<file path="config.mk">
export PLATFORM = asap7
export DESIGN_NAME = fetch_redirect_ctrl_flat
export DESIGN_NICKNAME = d
export VERILOG_FILES = /design/src/rtl/fetch_redirect_ctrl_if.sv /design/src/rtl/fetch_redirect_ctrl.sv /design/src/flat_wrapper.sv
export SDC_FILE = /design/constraint.sdc
export NUM_CORES = 1
export LEC_CHECK = 0
export ABC_AREA = 1
export BUFFER_PORTS_ARGS = -buffer_cell BUFx4_ASAP7_75t_R
export CAP_MARGIN = 30
export CORE_MARGIN = 1.5
export CORE_UTILIZATION = 45
export CORNER = WC
export CTS_CLUSTER_DIAMETER = 8
export DETAILED_ROUTE_END_ITERATION = 8
export GPL_TIMING_DRIVEN = 0
export PLACE_DENSITY = 0.88
export SYNTH_ARGS = -nofsm -noshare
export SYNTH_HDL_FRONTEND = slang
export SYNTH_SLANG_ARGS = --single-unit
</file>
<file path="constraint.sdc">
# times in ps, capacitances in fF
create_clock -name clk_i -period 980 [get_ports clk_i]
set_input_delay 98 -clock clk_i [delete_from_list [all_inputs] [get_ports clk_i]]
set_output_delay 98 -clock clk_i [all_outputs]
set_load 10 [all_outputs]
</file>
<file path="src/rtl/fetch_redirect_ctrl_if.sv">
// Purpose : bundles the fetch-response, IF/ID and redirect signals that
//           surround fetch_redirect_ctrl into one interface.
// Ports   : redirect_* from EXU, ifu_* to/from IFU, f_* to/from IF/ID,
//           flush_o to IF/ID+IDU, pc_redirect_* to IFU.
// Modports: slave  = the redirect controller itself (drives the *_o nets)
//           master = the surrounding pipeline (drives the *_i nets)
interface fetch_redirect_ctrl_if #(
  parameter int PC_W   = 32,
  parameter int INST_W = 32
);

  // EXU redirect request
  logic              redirect_valid_i;
  logic [PC_W-1:0]   redirect_pc_i;

  // IFU request metering
  logic              ifu_req_fire_i;
  logic              ifu_req_allow_o;

  // IFU fetch response
  logic              ifu_rsp_valid_i;
  logic [INST_W-1:0] ifu_rsp_inst_i;
  logic [PC_W-1:0]   ifu_rsp_pc_i;
  logic              ifu_rsp_ready_o;

  // IF/ID stage
  logic              f_valid_o;
  logic [INST_W-1:0] f_inst_o;
  logic [PC_W-1:0]   f_pc_o;
  logic              f_ready_i;
  logic              flush_o;

  // new pc to IFU
  logic              pc_redirect_valid_o;
  logic [PC_W-1:0]   pc_redirect_o;

  modport slave (
    input  redirect_valid_i, redirect_pc_i,
    input  ifu_req_fire_i,
    output ifu_req_allow_o,
    input  ifu_rsp_valid_i, ifu_rsp_inst_i, ifu_rsp_pc_i,
    output ifu_rsp_ready_o,
    output f_valid_o, f_inst_o, f_pc_o,
    input  f_ready_i,
    output flush_o,
    output pc_redirect_valid_o, pc_redirect_o
  );

  modport master (
    output redirect_valid_i, redirect_pc_i,
    output ifu_req_fire_i,
    input  ifu_req_allow_o,
    output ifu_rsp_valid_i, ifu_rsp_inst_i, ifu_rsp_pc_i,
    input  ifu_rsp_ready_o,
    input  f_valid_o, f_inst_o, f_pc_o,
    output f_ready_i,
    input  flush_o,
    input  pc_redirect_valid_o, pc_redirect_o
  );

endinterface

</file>
<file path="src/rtl/fetch_redirect_ctrl.sv">
// Purpose : sequences fetch responses into IF/ID; on an EXU redirect it
//           flushes IF/ID, forwards the new pc to the IFU one cycle later
//           and silently consumes every wrong-path response still in flight.
//           Also meters outstanding IFU requests (at most MAX_OUT).
// Latency : response -> IF/ID is combinational (0 cycles) in RUN;
//           redirect -> pc_redirect_valid_o/pc_redirect_o is 1 cycle.
// Backpressure: in RUN ifu_rsp_ready_o follows f_ready_i; during a redirect
//           cycle and in DRAIN responses are always accepted and dropped.
// Ports   : clk_i, rst_i (async, active-high) plus bus (fetch_redirect_ctrl_if.slave).
// Option  : define YSYX_23060251_REDIRECT_STATS_EN to add saturating
//           redirect_cnt_o / dropped_cnt_o statistics ports.
module fetch_redirect_ctrl #(
  parameter int PC_W    = 32,
  parameter int INST_W  = 32,
  parameter int MAX_OUT = 4
) (
  input  logic                  clk_i,
  input  logic                  rst_i,
  fetch_redirect_ctrl_if.slave  bus
`ifdef YSYX_23060251_REDIRECT_STATS_EN
  ,
  output logic [31:0]           redirect_cnt_o,
  output logic [31:0]           dropped_cnt_o
`endif
);

  localparam int CNT_W = $clog2(MAX_OUT + 1);
  localparam logic [CNT_W-1:0] MAX_CNT = CNT_W'(MAX_OUT);
  localparam logic [CNT_W-1:0] ONE     = CNT_W'(1);

  typedef enum logic {
    RUN   = 1'b0,
    DRAIN = 1'b1
  } state_t;

  state_t            state;
  logic [CNT_W-1:0]  out_cnt;
  logic [CNT_W-1:0]  drop_cnt;
  logic [CNT_W-1:0]  out_cnt_nxt;
  logic              pc_redirect_valid_q;
  logic [PC_W-1:0]   pc_redirect_q;

  logic              redirect;
  logic              in_drain;
  logic              rsp_ready;
  logic              rsp_fire;
  logic              req_fire;
  logic [INST_W-1:0] rsp_inst;
  logic [PC_W-1:0]   rsp_pc;

  assign redirect = bus.redirect_valid_i;
  assign in_drain = (state == DRAIN);
  assign req_fire = bus.ifu_req_fire_i;
  assign rsp_inst = bus.ifu_rsp_inst_i;
  assign rsp_pc   = bus.ifu_rsp_pc_i;

  // Anything arriving in a redirect cycle or while draining is wrong-path,
  // so it is accepted unconditionally and never shown to IF/ID.
  assign rsp_ready = redirect | in_drain | bus.f_ready_i;
  assign rsp_fire  = bus.ifu_rsp_valid_i & rsp_ready;

  assign bus.ifu_rsp_ready_o = rsp_ready;
  assign bus.f_valid_o       = bus.ifu_rsp_valid_i & ~redirect & ~in_drain;
  assign bus.f_inst_o        = rsp_inst;
  assign bus.f_pc_o          = rsp_pc;
  assign bus.flush_o         = redirect;
  assign bus.ifu_req_allow_o = ~in_drain & (out_cnt < MAX_CNT) & ~redirect;

  assign bus.pc_redirect_valid_o = pc_redirect_valid_q;
  assign bus.pc_redirect_o       = pc_redirect_q;

  // Outstanding-request count for the next cycle; a request and a response
  // in the same cycle cancel out.
  always_comb begin
    out_cnt_nxt = out_cnt;
    if (req_fire && !rsp_fire) begin
      out_cnt_nxt = out_cnt + ONE;
    end else if (!req_fire && rsp_fire) begin
      out_cnt_nxt = out_cnt - ONE;
    end
  end

  // Control FSM with its registered outputs (pc redirect pulse, counters).
  always_ff @(posedge clk_i or posedge rst_i) begin
    if (rst_i) begin
      state               <= RUN;
      out_cnt             <= '0;
      drop_cnt            <= '0;
      pc_redirect_valid_q <= 1'b0;
      pc_redirect_q       <= '0;
    end else begin
      out_cnt             <= out_cnt_nxt;
      pc_redirect_valid_q <= 1'b0;

      if (redirect) begin
        // Everything still outstanding after this cycle belongs to the old
        // path. A redirect while already draining simply restarts the drain
        // with the newest target.
        pc_redirect_valid_q <= 1'b1;
        pc_redirect_q       <= bus.redirect_pc_i;
        drop_cnt            <= out_cnt_nxt;
        state               <= (out_cnt_nxt != '0) ? DRAIN : RUN;
      end else begin
        case (state)
          RUN: begin
            state <= RUN;
          end
          DRAIN: begin
            if (drop_cnt == '0) begin
              state <= RUN;
            end else if (rsp_fire) begin
              drop_cnt <= drop_cnt - ONE;
              if (drop_cnt == ONE) begin
                state <= RUN;
              end
            end
          end
          default: begin
            state <= RUN;
          end
        endcase
      end
    end
  end

`ifdef YSYX_23060251_REDIRECT_STATS_EN
  logic [31:0] redirect_cnt_q;
  logic [31:0] dropped_cnt_q;

  // Both counters stick at all-ones instead of wrapping.
  always_ff @(posedge clk_i or posedge rst_i) begin
    if (rst_i) begin
      redirect_cnt_q <= '0;
      dropped_cnt_q  <= '0;
    end else begin
      if (redirect && (redirect_cnt_q != 32'hFFFF_FFFF)) begin
        redirect_cnt_q <= redirect_cnt_q + 32'd1;
      end
      if (rsp_fire && (redirect || in_drain) && (dropped_cnt_q != 32'hFFFF_FFFF)) begin
        dropped_cnt_q <= dropped_cnt_q + 32'd1;
      end
    end
  end

  assign redirect_cnt_o = redirect_cnt_q;
  assign dropped_cnt_o  = dropped_cnt_q;
`endif

  // Protocol checks on the IFU side. The redirect arrives late in the cycle,
  // so a request the IFU launched in that same cycle is legal: it is counted
  // and later drained like any other wrong-path fetch.
  a_req_allowed : assert property (@(posedge clk_i) disable iff (rst_i)
    req_fire |-> (bus.ifu_req_allow_o | redirect));

  a_req_no_overflow : assert property (@(posedge clk_i) disable iff (rst_i)
    (req_fire & ~rsp_fire) |-> (out_cnt != MAX_CNT));

  a_rsp_outstanding : assert property (@(posedge clk_i) disable iff (rst_i)
    rsp_fire |-> (out_cnt != '0));

endmodule
</file>
<file path="src/flat_wrapper.sv">
// flat-port wrapper written by rule: the top's interface ports become plain ports
module fetch_redirect_ctrl_flat 
#(
  parameter int PC_W    = 32,
  parameter int INST_W  = 32,
  parameter int MAX_OUT = 4
)
  (clk_i, rst_i, bus_redirect_valid_i, bus_redirect_pc_i, bus_ifu_req_fire_i, bus_ifu_req_allow_o, bus_ifu_rsp_valid_i, bus_ifu_rsp_inst_i, bus_ifu_rsp_pc_i, bus_ifu_rsp_ready_o, bus_f_valid_o, bus_f_inst_o, bus_f_pc_o, bus_f_ready_i, bus_flush_o, bus_pc_redirect_valid_o, bus_pc_redirect_o);
  fetch_redirect_ctrl_if #(.PC_W(PC_W), .INST_W(INST_W)) bus_i ();
  input  logic clk_i;
  input  logic rst_i;
  input wire logic [$bits(bus_i.redirect_valid_i)-1:0] bus_redirect_valid_i;
  input wire logic [$bits(bus_i.redirect_pc_i)-1:0] bus_redirect_pc_i;
  input wire logic [$bits(bus_i.ifu_req_fire_i)-1:0] bus_ifu_req_fire_i;
  output wire logic [$bits(bus_i.ifu_req_allow_o)-1:0] bus_ifu_req_allow_o;
  input wire logic [$bits(bus_i.ifu_rsp_valid_i)-1:0] bus_ifu_rsp_valid_i;
  input wire logic [$bits(bus_i.ifu_rsp_inst_i)-1:0] bus_ifu_rsp_inst_i;
  input wire logic [$bits(bus_i.ifu_rsp_pc_i)-1:0] bus_ifu_rsp_pc_i;
  output wire logic [$bits(bus_i.ifu_rsp_ready_o)-1:0] bus_ifu_rsp_ready_o;
  output wire logic [$bits(bus_i.f_valid_o)-1:0] bus_f_valid_o;
  output wire logic [$bits(bus_i.f_inst_o)-1:0] bus_f_inst_o;
  output wire logic [$bits(bus_i.f_pc_o)-1:0] bus_f_pc_o;
  input wire logic [$bits(bus_i.f_ready_i)-1:0] bus_f_ready_i;
  output wire logic [$bits(bus_i.flush_o)-1:0] bus_flush_o;
  output wire logic [$bits(bus_i.pc_redirect_valid_o)-1:0] bus_pc_redirect_valid_o;
  output wire logic [$bits(bus_i.pc_redirect_o)-1:0] bus_pc_redirect_o;
  assign bus_i.redirect_valid_i = bus_redirect_valid_i;
  assign bus_i.redirect_pc_i = bus_redirect_pc_i;
  assign bus_i.ifu_req_fire_i = bus_ifu_req_fire_i;
  assign bus_ifu_req_allow_o = bus_i.ifu_req_allow_o;
  assign bus_i.ifu_rsp_valid_i = bus_ifu_rsp_valid_i;
  assign bus_i.ifu_rsp_inst_i = bus_ifu_rsp_inst_i;
  assign bus_i.ifu_rsp_pc_i = bus_ifu_rsp_pc_i;
  assign bus_ifu_rsp_ready_o = bus_i.ifu_rsp_ready_o;
  assign bus_f_valid_o = bus_i.f_valid_o;
  assign bus_f_inst_o = bus_i.f_inst_o;
  assign bus_f_pc_o = bus_i.f_pc_o;
  assign bus_i.f_ready_i = bus_f_ready_i;
  assign bus_flush_o = bus_i.flush_o;
  assign bus_pc_redirect_valid_o = bus_i.pc_redirect_valid_o;
  assign bus_pc_redirect_o = bus_i.pc_redirect_o;
  fetch_redirect_ctrl #(.PC_W(PC_W), .INST_W(INST_W), .MAX_OUT(MAX_OUT)) u_core (.clk_i(clk_i), .rst_i(rst_i), .bus(bus_i));
endmodule
</file>
==> metrics.md <==
| Metric | Value |
|---|---|
| Post-CTS Setup Inserts | `0` |
| Starting density of the core | `0.467` |
| Die H | `11.6 µm` |
| H-tree depth | `2` |
| Routed via count | `2776` |
| Reg power frac | `0.313` |
| Max VDD drop | `0.858 mV` |
| Non-Filler Instances | `521` |
| Cell with the most instances after synthesis | `BUFx2` |
| Core Box Area | `71.9 µm²` |
| Max Cap Viol | `0` |
| Worst Setup End Kind | `output pin` |
| Part of the power in combinational logic | `0.550` |
| Fin crit period | `441 ps` |
| Relative slew slack | `0.688` |
| Chip width | `11.6 µm` |
| Clk slew on worst S/H paths | `50 ps` |
| Post-synthesis register bit count | `40` |
| Gate count after technology mapping | `273` |
| Top post-synthesis cells by area | `DFFASRHQNx1 (45%), BUFx2 (16%), NOR2x1 (11%), AO21x1 (8.6%), INVx1 (6.1%)` |
| Slowest cell on crit path | `DFFASRHQNx1` |
| Vias/cell | `5.33` |
| Critical Path Source | `u_core.in_drain$_DFF_PP0_` |
| Nets | `561` |
| CP delay by family, top | `flip-flops` |
| Global-route usage over all layers | `0.0830` |
| Hold Buf Count CTS | `0` |
| Unique masters post-synth | `21` |
| Skew-Pair Late Insertion Delay | `77 ps` |
| Final setup fails | `0` |
| Final period utilization | `0.450` |
| Slew @ Worst Pin | `99.8 ps` |
| Worst path buffer plus inverter count | `1` |
| First-pass GRT wire length | `1.46 mm` |
| Psw | `64.5 µW` |
| Post_cts resized | `0` |
| Max clock buf depth | `2` |
| Antenna viol nets, final | `0` |
| Status | `finished, final reports clean` |
| Fmax | `2270 MHz` |
| Critical Path Start Type | `flip-flop` |
| Yosys top cell by area | `DFFASRHQNx1` |
| Worst Path Required | `882 ps` |
| CP Max Fanout | `5` |
| Leak | `0.557 µW` |
| Gpl congestion | `0.531` |
| Boundary Pins | `203` |
| Port buffer count | `138` |
| Worst hold margin | `28.8 ps` |
| Dominant synthesized flop cell | `DFFASRHQNx1` |
| Synthesized area per cell | `0.123 µm²` |
| Root Driver | `BUFx2` |
| First-pass iteration count of the detailed router | `2` |
| Largest net degree at the start of global routing | `22` |
| Starting DRT DRC Count | `41` |
| Int Power | `77.9 µW` |
| Fin. Hold Viols | `0` |
| Aggregate routed wire length | `931 µm` |
| Clock power frac | `0.137` |
| CP cell instances | `NAND2x2 -> NOR2x1 -> BUFx4` |
| CTS tree | `built` |
| Min-delay worst type | `in2async` |
| Post-Route Setup TNS | `0 ps` |
| Fraction of layout cells with a size suffix above 1 | `0.503` |
| Switching share of power | `0.451` |
| Synth warnings | `1` |
| Number of buffers created by CTS | `5` |
| Clock Sinks | `40` |
| Clock Skews | `6.54 ps` |
| Synth-to-layout area growth | `55.8%` |
| Kind of critical path | `reg2out` |
| Commonest cells post-synth | `BUFx2 (72), INVx1 (47), NOR2x1 (42)` |
| Die area | `135 µm²` |
| Share of the synthesized area in the top cell type | `0.452` |
| Final max-slew violation count | `0` |
| Async SR Flop Fraction | `1.00` |
| Critical R2R Launch | `u_core.in_drain$_DFF_PP0_` |
| Vias in the first global route | `2832` |
| Cell Pwr Density | `2730 nW/µm²` |
| Site Rows | `31` |
| Sequential cell area fraction in the yosys report | `0.452` |
| Antenna Cells | `0` |
| Grt ovf | `0` |
| Detailed Place HPWL | `844 µm` |
| Total power draw | `143 µW` |
| Cell Area, Synth | `33.6 µm²` |
| Critical Path AT | `343 ps` |
| CP peak stage delay | `137 ps` |
| Post-route DRC violation count | `0` |
| Placed Cells | `514` |
| RSZ-0062 raised after global routing | `no` |
| Drt wl/cell | `1.79 µm` |
==> metrics by stage <==
| step | worst slack (ps) | utilization | area (µm²) |
|---|---|---|---|
| 6_report | 539 | 0.728 | 52.3 |
| 3_3_place_gp | 550 | 0.712 | 51.2 |
| 2_1_floorplan | 610 | - | 35.3 |
| 4_1_cts | 539 | 0.728 | 52.3 |
| 3_5_place_dp | 547 | 0.719 | 51.6 |
| 5_1_grt | 524 | 0.728 | 52.3 |
==> cell type report <==
| cell class | count | area (µm²) |
|---|---|---|
| tap | 62 | 1.81 |
| clock buffer | 7 | 0.642 |
| tie | 40 | 1.75 |
| sequential | 40 | 15.2 |
| inverter | 48 | 2.19 |
| buffer | 73 | 5.51 |
| multi-input combinational | 111 | 10.7 |
| fill | 376 | 19.6 |
| timing repair buffer | 140 | 14.6 |
==> layer usage <==
| metal | wire length (µm) | share of wire | track usage |
|---|---|---|---|
| M2 | 289 | 0.31 | 0.156 |
| M7 | 0 | 0 | 0 |
| M6 | 0 | 0 | 0 |
| M4 | 130 | 0.14 | 0.0514 |
| M3 | 393 | 0.42 | 0.155 |
| M5 | 119 | 0.13 | 0.0500 |
==> worst paths after layout <==
kind                                                       endpoint  slack (ps)  depth (start not counted)
max reg2reg                               u_core.in_drain$_DFF_PP0_         589                          7
max                                                   bus_f_valid_o         539                          3
max in group asynchronous  u_core.bus.pc_redirect_o[12]$_DFFE_PP0P_         877                          3
min in group clk_i         u_core.bus.pc_redirect_valid_o$_DFF_PP0_          30                          1
min reg2reg                u_core.bus.pc_redirect_o[28]$_DFFE_PP0P_         105                          2
min                                     u_core.out_cnt[2]$_DFF_PP0_          29                          2
==> placed cells by master, fill, tap and decap left out, drive strengths merged <==
cell type  Yosys  layout
AND2           2       2
AND3           1       1
AO21          33      33
AOI21          6       6
BUF           73     220
DFFASRHQN     40      40
INV           48      48
NAND2         10      10
NAND3          3       3
NOR2          42      42
OA21           1       1
OAI21          7       7
OR2            1       1
OR3            1       1
OR4            1       1
TIEHI          1      40
XNOR2          1       1
XOR2           2       2
==> state kept, by name, indices dropped and copies added, names as in the netlist <==
name	cells
u_core.in_drain	1
u_core.bus.pc_redirect_o	32
u_core.bus.pc_redirect_valid_o	1
u_core.drop_cnt	3
u_core.out_cnt	3
==> power by group through the flow <==
stage	logic (µW)	clock network [µW]	registers, µW
finish	78.6	19.6	44.7
global route	81.5	20.9	45.3
CTS	79.1	19.8	44.8
detailed placement	78.9	0	45.8
global placement	77.9	0	45.6
floorplan	60.3	0	45.1
==> logic make-up after synthesis <==
kind of cell,after synthesis,synth area share
AOI/OAI and AO/OA,47,0.134
other,1,0.00130
xor gates and xnor gates,3,0.0143
and+or+nand+nor,61,0.169
buffers and inverters,121,0.229
DFF,40,0.452
Power figures use the tool's default switching activity.
